--- config.mk ---
export PLATFORM = ihp-sg13g2
export DESIGN_NAME = shift32_seq_flat
export DESIGN_NICKNAME = d
export VERILOG_FILES = /design/src/rtl/shift32_seq_if.sv /design/src/rtl/shift32_seq.sv /design/src/flat_wrapper.sv
export SDC_FILE = /design/constraint.sdc
export NUM_CORES = 1
export LEC_CHECK = 0
export BUFFER_PORTS_ARGS = -buffer_cell sg13g2_buf_2
export CAP_MARGIN = 20
export CORE_AREA = 18 18 150 153
export DETAILED_ROUTE_END_ITERATION = 10
export DIE_AREA = 0 0 168 171
export GPL_TIMING_DRIVEN = 0
export PLACE_DENSITY = 0.72
export SLEW_MARGIN = 20
export SYNTH_ARGS = -nofsm -noshare
export SYNTH_HDL_FRONTEND = slang
export SYNTH_SLANG_ARGS = --single-unit
export TNS_END_PERCENT = 50
--- constraint.sdc ---
create_clock -name CLK -period 1.4 [get_ports CLK]
set_clock_uncertainty 0.2 [all_clocks]
set_input_delay 0.07 -clock CLK [delete_from_list [all_inputs] [get_ports CLK]]
set_output_delay 0.07 -clock CLK [all_outputs]
set_load 0.01 [all_outputs]
--- src/rtl/shift32_seq_if.sv ---
// Request/result bundle for the serial 32-bit shifter.
// The requester drives master; the shifter sits on slave.
interface shift32_seq_if #(
    parameter int DATA_W = 32
);
    logic              START;
    logic [DATA_W-1:0] D;
    logic [31:0]       S;
    logic              LnR;
    logic [DATA_W-1:0] Y;
    logic              BUSY;
    logic              DONE;

    modport master (
        output START,
        output D,
        output S,
        output LnR,
        input  Y,
        input  BUSY,
        input  DONE
    );

    modport slave (
        input  START,
        input  D,
        input  S,
        input  LnR,
        output Y,
        output BUSY,
        output DONE
    );
endinterface

--- src/rtl/shift32_seq.sv ---
// Serial 32-bit logical shifter, one bit position per clock.
// START/BUSY/DONE handshake; S==0 and S>=32 finish in the accepting edge.
module shift32_seq #(
    parameter int DATA_W = 32,
    parameter int CNT_W  = 5
) (
    input  logic         CLK,
    input  logic         RST,
    shift32_seq_if.slave bus
);

    typedef enum logic {
        IDLE  = 1'b0,
        SHIFT = 1'b1
    } state_t;

    state_t              state_q, state_d;
    logic [DATA_W-1:0]   acc_q, acc_d;
    logic [CNT_W-1:0]    cnt_q, cnt_d;
    logic                dir_q, dir_d;
    logic [DATA_W-1:0]   y_q, y_d;
    logic                busy_q, busy_d;
    logic                done_q, done_d;

    logic                s_zero;
    logic                s_big;
    logic [DATA_W-1:0]   acc_sh;

    // Any bit above the counter range means every bit shifts out.
    assign s_zero = (bus.S == 32'd0);
    assign s_big  = |bus.S[31:CNT_W];

    always_comb begin
        acc_sh = acc_q;
        if (dir_q) begin
            acc_sh = acc_q << 1;
        end else begin
            acc_sh = acc_q >> 1;
        end
    end

    always_comb begin
        state_d = state_q;
        acc_d   = acc_q;
        cnt_d   = cnt_q;
        dir_d   = dir_q;
        y_d     = y_q;
        busy_d  = busy_q;
        done_d  = 1'b0;
        unique case (state_q)
            IDLE: begin
                if (bus.START) begin
                    if (s_zero) begin
                        y_d    = bus.D;
                        done_d = 1'b1;
                    end else if (s_big) begin
                        y_d    = '0;
                        done_d = 1'b1;
                    end else begin
                        acc_d   = bus.D;
                        cnt_d   = bus.S[CNT_W-1:0];
                        dir_d   = bus.LnR;
                        busy_d  = 1'b1;
                        state_d = SHIFT;
                    end
                end
            end
            SHIFT: begin
                acc_d = acc_sh;
                cnt_d = cnt_q - 1'b1;
                if (cnt_q == CNT_W'(1)) begin
                    y_d     = acc_sh;
                    done_d  = 1'b1;
                    busy_d  = 1'b0;
                    state_d = IDLE;
                end
            end
            default: begin
                state_d = IDLE;
                busy_d  = 1'b0;
            end
        endcase
    end

    always_ff @(posedge CLK or negedge RST) begin
        if (!RST) begin
            state_q <= IDLE;
            acc_q   <= '0;
            cnt_q   <= '0;
            dir_q   <= 1'b0;
            y_q     <= '0;
            busy_q  <= 1'b0;
            done_q  <= 1'b0;
        end else begin
            state_q <= state_d;
            acc_q   <= acc_d;
            cnt_q   <= cnt_d;
            dir_q   <= dir_d;
            y_q     <= y_d;
            busy_q  <= busy_d;
            done_q  <= done_d;
        end
    end

    assign bus.Y    = y_q;
    assign bus.BUSY = busy_q;
    assign bus.DONE = done_q;

endmodule

--- src/flat_wrapper.sv ---
// flat-port wrapper written by rule: the top's interface ports become plain ports
module shift32_seq_flat 
#(
    parameter int DATA_W = 32,
    parameter int CNT_W  = 5
)
  (CLK, RST, bus_START, bus_D, bus_S, bus_LnR, bus_Y, bus_BUSY, bus_DONE);
  shift32_seq_if #(.DATA_W(DATA_W)) bus_i ();
  input  logic CLK;
  input  logic RST;
  input wire logic [$bits(bus_i.START)-1:0] bus_START;
  input wire logic [$bits(bus_i.D)-1:0] bus_D;
  input wire logic [$bits(bus_i.S)-1:0] bus_S;
  input wire logic [$bits(bus_i.LnR)-1:0] bus_LnR;
  output wire logic [$bits(bus_i.Y)-1:0] bus_Y;
  output wire logic [$bits(bus_i.BUSY)-1:0] bus_BUSY;
  output wire logic [$bits(bus_i.DONE)-1:0] bus_DONE;
  assign bus_i.START = bus_START;
  assign bus_i.D = bus_D;
  assign bus_i.S = bus_S;
  assign bus_i.LnR = bus_LnR;
  assign bus_Y = bus_i.Y;
  assign bus_BUSY = bus_i.BUSY;
  assign bus_DONE = bus_i.DONE;
  shift32_seq #(.DATA_W(DATA_W), .CNT_W(CNT_W)) u_core (.CLK(CLK), .RST(RST), .bus(bus_i));
endmodule
# Word-level counts from Yosys, hierarchy flattened
# Cells that the tools add are included.
# word_totals
ff_bits	73
input_bits	68
out_inout_bits	34
wordCells	52
# classes
add_sub_neg	1
n_eq_ne	6
muxes	29
bitwise_logic	3
reduce_logical	6
# op_table
op	n
32-bit 2-to-1 mux	8
32-bit case mux with 2 select lines	2
32-bit logical NOT	1
27-bit OR reduction	1
5-bit 2-to-1 mux	3
1-bit 2-to-1 mux	12
5-bit case mux with 2 select lines	1
2-bit inequality test, second input constant	4
4-bit AND reduction	2
1-bit case mux with 2 select lines	3
3-bit AND reduction	2
5-bit by 1-bit == test with 1-bit output, second input constant	1
5-bit by 1-bit subtractor with 5-bit output, second input constant	1
3-bit by 1-bit inequality test with 1-bit output, second input constant	1
1-bit NOT	3

# Depth between registers and ports, before layout
# Gate-level depths: netlist (run 1).
# logic_depth
word_depth	5
ltp_mapped	7
mapped_depth_nobuf	5

# Least setup slack after synthesis (run 1)
# Ideal clock, no wire load.
# synth_timing
path_type	input to register
from	in bus_S[6]
to	reg u_core.acc_q[0]
setup_ps	119
arrival_ps	1061
required_ps	1081
path_slack_ps	20
path_stages	6
path_buffers	1
path_cell_list	nor4_2 -> nand4_1 -> nor4_2 -> buf_8 -> mux2_1 -> nand2_2
# synth_between
elab_chain_cells	3
elab_cells_between_ends	5
cone_classes	2 x eq/ne; 3 x reduce/logical
# synth_lines
element	line	rtl
start, declared	flat_wrapper.sv:13	input wire logic [$bits(bus_i.S)-1:0] bus_S;
32-bit logical NOT / 27-bit OR reduction (equally long branches)	shift32_seq.sv:30, shift32_seq.sv:31	
2-bit inequality test (no source line)	n/a	
3-bit AND reduction (no source line) *	n/a	
end signal, assigned	shift32_seq.sv:88	acc_q <= '0;
end signal, assigned	shift32_seq.sv:96	acc_q <= acc_d;
end, declared	shift32_seq.sv:18	logic [DATA_W-1:0] acc_q, acc_d;
# Every way passes the cells marked *; elsewhere a longest branch is shown, timed or not.
# A chain may end at the register's enable or synchronous reset.

# Final worst setup path (run 1)
# layout_timing
from	in bus_S[0]
to	reg u_core.y_q[0] (netlist: u_core.bus.Y[0])
# layout_between
elab_chain_cells	4
elab_cells_between_ends	6
cone_classes	1 x eq/ne; 3 x mux; 2 x reduce/logical
# layout_lines
element	line	rtl
32-bit logical NOT *	shift32_seq.sv:30	assign s_zero = (bus.S == 32'd0);
32-bit 2-to-1 mux	shift32_seq.sv:53	if (s_zero) begin
32-bit 2-to-1 mux	shift32_seq.sv:52	if (bus.START) begin
32-bit case mux with 2 select lines	shift32_seq.sv:50	unique case (state_q)
end signal, assigned	shift32_seq.sv:99	y_q <= y_d;
end, declared	shift32_seq.sv:21	logic [DATA_W-1:0] y_q, y_d;
# Every way passes the cells marked *; elsewhere a longest branch is shown, timed or not. The select of a mux whose other input is x is not followed.

==> results.toml, run 1 <==
[synthesis]
synth_most_common_cell = "nand2_1"
synth_top_flop_cell = "dfrbpq_1"
ys_seq_area_frac = 0.4681
synthCells = 400
syn_area_per_cell_sq_um = 19.10
yosysWarningCount = 1
netlist_area_sq_um = 7640
synth_area_leader_cell = "dfrbpq_1"
synth_fp_nets = 468
synth_cell_types = 28
synth_area_leaders = "dfrbpq_1, mux2_1, nand2_1, mux2_2, nand2_2"
yosysTopAreaCellShare = 0.4681
ys_ff_latch = 73
synth_common_cells = "nand2_1, mux2_1, dfrbpq_1"

[drt]
routed-via-count = 3488
dr.pass1.iters = 6
detail_route.wirelength_um = 16680
wl_per_cell_um = 27.08
drc = 0
routed_via_density = 5.662
final_antenna_net_count = 0
drt_iter0_markers = 143

[global_route]
grt_pass1_vias = 3728
grtUsageTotal = 0.07874
grt_max_degree = 17
overflow = 0
antenna_found_initial = 0
grt_pass1_wl_um = 25440

[sta]
max-slew-margin-rel = 0.8972
period_share = 0.9580
hold_viol = 0
drv_fanout = 1
tightest_slew_ns = 0.2579
period_needed_ns = 1.341
setup_viol = 0
timing.fmax_mhz = 745.6
final_max_slew_viol_count = 0

[final_layout]
syn2layout_area_growth_pct = 33.18
fin_cells = 616
finish.utilization = 0.5848
drive_gt1_frac = 0.3669
diodes = 0
n_fill_cell = 912
nNetsFinal = 679

[clock_network]
htree_levels = 4
clk_latency_ns = 0.33
root_buffer = "buf_4"
numCtsBuffers = 17
clk_pin_slew_ns = 0.03
cts.path.max_buffers = 2
cts.sinks = 73
cts_tree = "built"

[floorplanning]
rows = 35
chipWidth_um = 168
core_area_sq_um = 17400
start_util = 0.4391
die_area_sq_um = 28730
n_tap_cell = 0
io_pins = 102
die_h_um = 171

[setup_path]
crit_path_end_kind = "flip-flop"
crit_arrival_ns = 1.35
rr_worst_depth = 6
critical_path_required_ns = 1.41
critPathMaxFanout = 8
reg2reg_slack_ns = 0.08
reg2reg_to = "u_core.bus.Y[6]"
timing.rr.start = "u_core.dir_q"
criticalPathCategory = "primary input to flip-flop"
crit_path_start_kind = "primary input"
crit_start = "bus_S[0]"

[power_and_ir_drop]
cellPowerDensity_nw_per_um2 = 434.3
p_leak_nw = 533.9
irDropWorstVdd_mv = 6.664

[run_status]
violations = "fanout limit"
status = "complete, but fails checks"

[worst_hold_path]
min_to = "u_core.bus.DONE"
min_path_cells = 6
min_path_type = "primary input to flip-flop"
min-delay-start = "bus_START"

[job]
maxCapViolations = 0

[placement]
dp.cells = 539
io_buffers = 101
gp_congestion = 0.6005
hpwl_um = 12880
[layer usage]
| layer | routed length, um | track usage | up-vias |
|---|---|---|---|
| Metal2 | 8850 | 0.1975 | 1570 |
| Metal4 | 371 | 0 | 0 |
| Metal3 | 7461 | 0.1265 | 59 |
| Metal5 | 0 | 0 | - |
| Metal1 | - | - | 1859 |
[worst max-delay path: stages]
cell and delay [ns]:
buf_2 0.06, nor4_1 0.19, nor2b_2 0.21, nand3b_1 0.11
buf_1 0.14, buf_2 0.12, buf_1 0.18, o21ai_1 0.15
mux2_1 0.12
[how the worst max path moves through the flow]
stage	to	slack, ns	cells after the start
2_1_floorplan	u_core.acc_q[0]	0.02	6
3_3_place_gp	u_core.acc_q[27]	-0.22	7
4_1_cts	u_core.acc_q[21]	0.003	8
5_1_grt	u_core.bus.Y[0]	-0.03	9
3_5_place_dp	u_core.acc_q[26]	-0.52	8
6_report	u_core.bus.Y[0]	0.06	9
[metrics by stage]
stage / hold WS [ns] / power [mW] / setup WS [ns] / area, sq um / TNS, ns
6_report: 0.01209 / 4.419 / 0.05876 / 10180 / 0
5_1_grt: 0.01372 / 4.544 / -0.03418 / 10180 / -0.05909
4_1_cts: 0.004314 / 4.430 / 0.003262 / 10040 / 0
3_5_place_dp: 0.06507 / 2.900 / -0.5175 / 8833 / -26.79
3_3_place_gp: 0.06019 / 2.886 / -0.2229 / 8557 / -12.17
2_1_floorplan: -0.03299 / 2.785 / 0.02016 / 7640 / 0
[cell families (layout without fill, tap and decap cells)]
| logic type | Yosys count | after routing | share of synthesized area |
|---|---|---|---|
| AOI/OAI and AO/OA | 37 | 37 | 0.04535 |
| xor gates and xnor gates | 3 | 3 | 0.005699 |
| buffers and inverters | 30 | 246 | 0.05248 |
| DFF | 73 | 73 | 0.4681 |
| muxes | 103 | 103 | 0.2505 |
| and+or+nand+nor | 154 | 154 | 0.1779 |
[cell type report]
type / count / area [sq um] / share of cell area
Clock buffer: 17 / 391.9 / 0.03852
Sequential cell: 73 / 3582 / 0.3520
Inverter: 3 / 21.77 / 0.002140
Timing Repair Buffer: 193 / 2063 / 0.2027
Clock inverter: 7 / 38.10 / 0.003745
Multi-Input combinational cell: 297 / 3696 / 0.3632
Buffer: 26 / 382.8 / 0.03762
[placed cells by master (no fill, tap or decap), types with 9 or more instances in the layout]
cell type,netlist,routed
mux2_1,78,78
o21ai_1,34,34
dlygate4sd3_1,0,39
buf_4,6,11
buf_2,5,117
inv_1,3,9
nand2_2,30,31
buf_1,6,38
dfrbpq_1,73,70
mux2_2,25,25
nand2_1,98,97
buf_8,7,28
[registers in the layout, indices dropped and copies added (netlist names)]
| name | cells |
|---|---|
| u_core.bus.BUSY | 1 |
| u_core.bus.Y | 32 |
| u_core.state_q | 1 |
| u_core.cnt_q | 5 |
| u_core.bus.DONE | 1 |
| u_core.acc_q | 32 |
| u_core.dir_q | 1 |
[power by group]
| part | switching [mW] | internal (mW) |
|---|---|---|
| combinational | 0.0961 | 0.154 |
| sequential | 0.000187 | 2.70 |
| clock | 0.591 | 0.875 |
[repair_timing]
action / 4_1_cts / 5_1_grt
pin swaps: 2 / 3
resized for setup: 25 / 16
setup endpoints to repair: 63 / 72
setup buffers: 5 / 10
endpoints found under the hold margin: 71 / 0
hold buffers: 39 / 0
Note: power is estimated with default switching activity, not from simulation.
==> run 2: changes to the inputs <==
--- a/config.mk
+++ b/config.mk
@@ -7,11 +7,11 @@
 export LEC_CHECK = 0
 export BUFFER_PORTS_ARGS = -buffer_cell sg13g2_buf_2
 export CAP_MARGIN = 20
-export CORE_AREA = 18 18 150 153
+export CORE_AREA = 18 18 174 177
 export DETAILED_ROUTE_END_ITERATION = 10
-export DIE_AREA = 0 0 168 171
+export DIE_AREA = 0 0 192 195
 export GPL_TIMING_DRIVEN = 0
-export PLACE_DENSITY = 0.72
+export PLACE_DENSITY = 0.55
 export SLEW_MARGIN = 20
 export SYNTH_ARGS = -nofsm -noshare
 export SYNTH_HDL_FRONTEND = slang
==> run 2 against run 1 <==
Against the previous run:
- largest cell class unchanged
- die area increased by 30%
- largest power group unchanged
- utilization decreased by 14 points
- sequential power about the same
- wire length increased by 5.7%
- setup slack got worse by 0.016 ns
- clock power increased by 67%
- sequential share of layout area decreased by 1.8 points
- the flow still finishes with violations (fanout limit)
- via count increased by 0.34%
- worst hold slack improved by 0.048 ns
- combinational power increased by 8.8%
==> results.toml, run 2 (synthesis results as in run 1) <==
[run_status]
status = "complete, but fails checks"
violations = "fanout limit"

[placement]
gp_congestion = 0.4778
hpwl_um = 13570
io_buffers = 101
dp.cells = 538

[final_layout]
regArea_sq_um = 3582
multi_input_area_sq_um = 3707
fin_cells = 620
n_fill_cell = 1437
diodes = 0
syn2layout_area_growth_pct = 40.56
final_common_cell = "buf_2"
drive_gt1_frac = 0.3823
nNetsFinal = 683
mostFrequentLayoutCells = "buf_2, nand2_1, mux2_1"

[clock_network]
cts.path.max_buffers = 2
cts_tree = "built"
clk_pin_slew_ns = 0.03
clk_latency_ns = 0.29
cts.sinks = 73
root_buffer = "buf_8"
numCtsBuffers = 17
htree_levels = 4

[power_and_ir_drop]
p_leak_nw = 925.3
cellPowerDensity_nw_per_um2 = 506.0
irDropWorstVdd_mv = 5.267

[global_route]
grtUsageTotal = 0.06331
grt_max_degree = 17
overflow = 0
antenna_found_initial = 0
grt_pass1_wl_um = 26850
grt_pass1_vias = 3938

[floorplanning]
die_area_sq_um = 37440
core_area_sq_um = 24100
start_util = 0.3170
chipWidth_um = 192
n_tap_cell = 0
die_h_um = 195
rows = 41
io_pins = 102

[setup_path]
critical_path.max_stage_delay_ns = 0.36
crit_arrival_ns = 1.33
crit_path_start_kind = "primary input"
crit_start = "bus_START"
critical_path_required_ns = 1.38
crit_path_end = "u_core.acc_q[31]"
crit_path_end_kind = "flip-flop"
critPathMaxFanout = 8
cpMaxStageDelayCell = "dlygate4sd3_1"
reg2reg_to = "u_core.bus.Y[17]"
crit_path_cell_trace = "dlygate4sd3_1, buf_2, inv_1, nor4_2, buf_8, buf_8, buf_2, mux2_1, nand2_2"
timing.rr.start = "u_core.state_q"
criticalPathCategory = "primary input to flip-flop"
rr_worst_depth = 8
reg2reg_slack_ns = 0.05

[sta]
period_share = 0.9696
max-slew-margin-rel = 0.9022
fin_tns_setup_ns = 0
drv_fanout = 1
hold_viol = 0
timing.fmax_mhz = 736.7
setup_viol = 0
period_needed_ns = 1.357
rsz0062_at_grt = "yes"
tightest_slew_ns = 0.2453
final_max_slew_viol_count = 0

[drt]
routed_via_density = 5.645
drc = 0
final_antenna_net_count = 0
routed-via-count = 3500
detail_route.wirelength_um = 17630
drt_iter0_markers = 139
wl_per_cell_um = 28.43
dr.pass1.iters = 4

[job]
maxCapViolations = 0

[worst_hold_path]
min_path_type = "primary input to async pin"
[run 2: final cells by class]
type,instances,share of cell area
Multi-Input combinational cell,297,0.3452
Inverter,3,0.002872
Clock inverter,7,0.003548
Timing Repair Buffer,197,0.2068
Sequential cell,73,0.3335
Clock buffer,17,0.06978
Buffer,26,0.03835
[run 2: worst min path at each step]
stage,from,to,depth (start not counted)
4_1_cts,RST,u_core.bus.Y[2],3
3_3_place_gp,bus_LnR,u_core.dir_q,2
5_1_grt,bus_S[14],u_core.acc_q[30],7
3_5_place_dp,bus_LnR,u_core.dir_q,2
2_1_floorplan,RST,u_core.acc_q[0],0
6_report,RST,u_core.bus.Y[5],3
[run 2: worst max-delay path, delay by kind of cell]
kind,cells,cell delay (ns)
AND/OR/NAND/NOR,2,0.22
buffers and inverters,6,0.84
multiplexers,1,0.21
[run 2: what timing repair did]
item	in CTS	in global routing
resized for setup	32	28
cloned	0	0
hold endpoints to repair	71	0
hold buffers	39	0
endpoints found under the setup margin	62	62
pin swaps	3	3
setup buffers	11	11
[run 2: stage by stage]
step | hold WS [ns] | util | instance area [sq um] | worst slack, ns | power, mW
6_report | 0.05996 | 0.4456 | 10740 | 0.04256 | 5.434
5_1_grt | 0.07130 | 0.4456 | 10740 | -0.02610 | 5.587
2_1_floorplan | -0.03299 | - | 7640 | 0.02016 | 2.785
3_3_place_gp | 0.07801 | 0.3550 | 8557 | -0.2555 | 2.891
4_1_cts | 0.05205 | 0.4336 | 10450 | 0.0007765 | 5.447
3_5_place_dp | 0.07550 | 0.3662 | 8825 | -0.5598 | 2.903
[run 2: where the power goes]
group / switching (mW) / internal (mW)
registers: 0.000165 / 2.71
logic: 0.101 / 0.171
clock network: 0.732 / 1.72
total: 0.833 / 4.60
[run 2: per-layer routing]
layer	part of all wire	vias to the layer above	routed length, um	track usage
Metal1	-	1866	-	-
Metal2	0.56	1587	9789	0.1554
Metal3	0.43	47	7526	0.1023
Metal4	0.018	0	311	0.0005813
Metal5	0	-	0	0
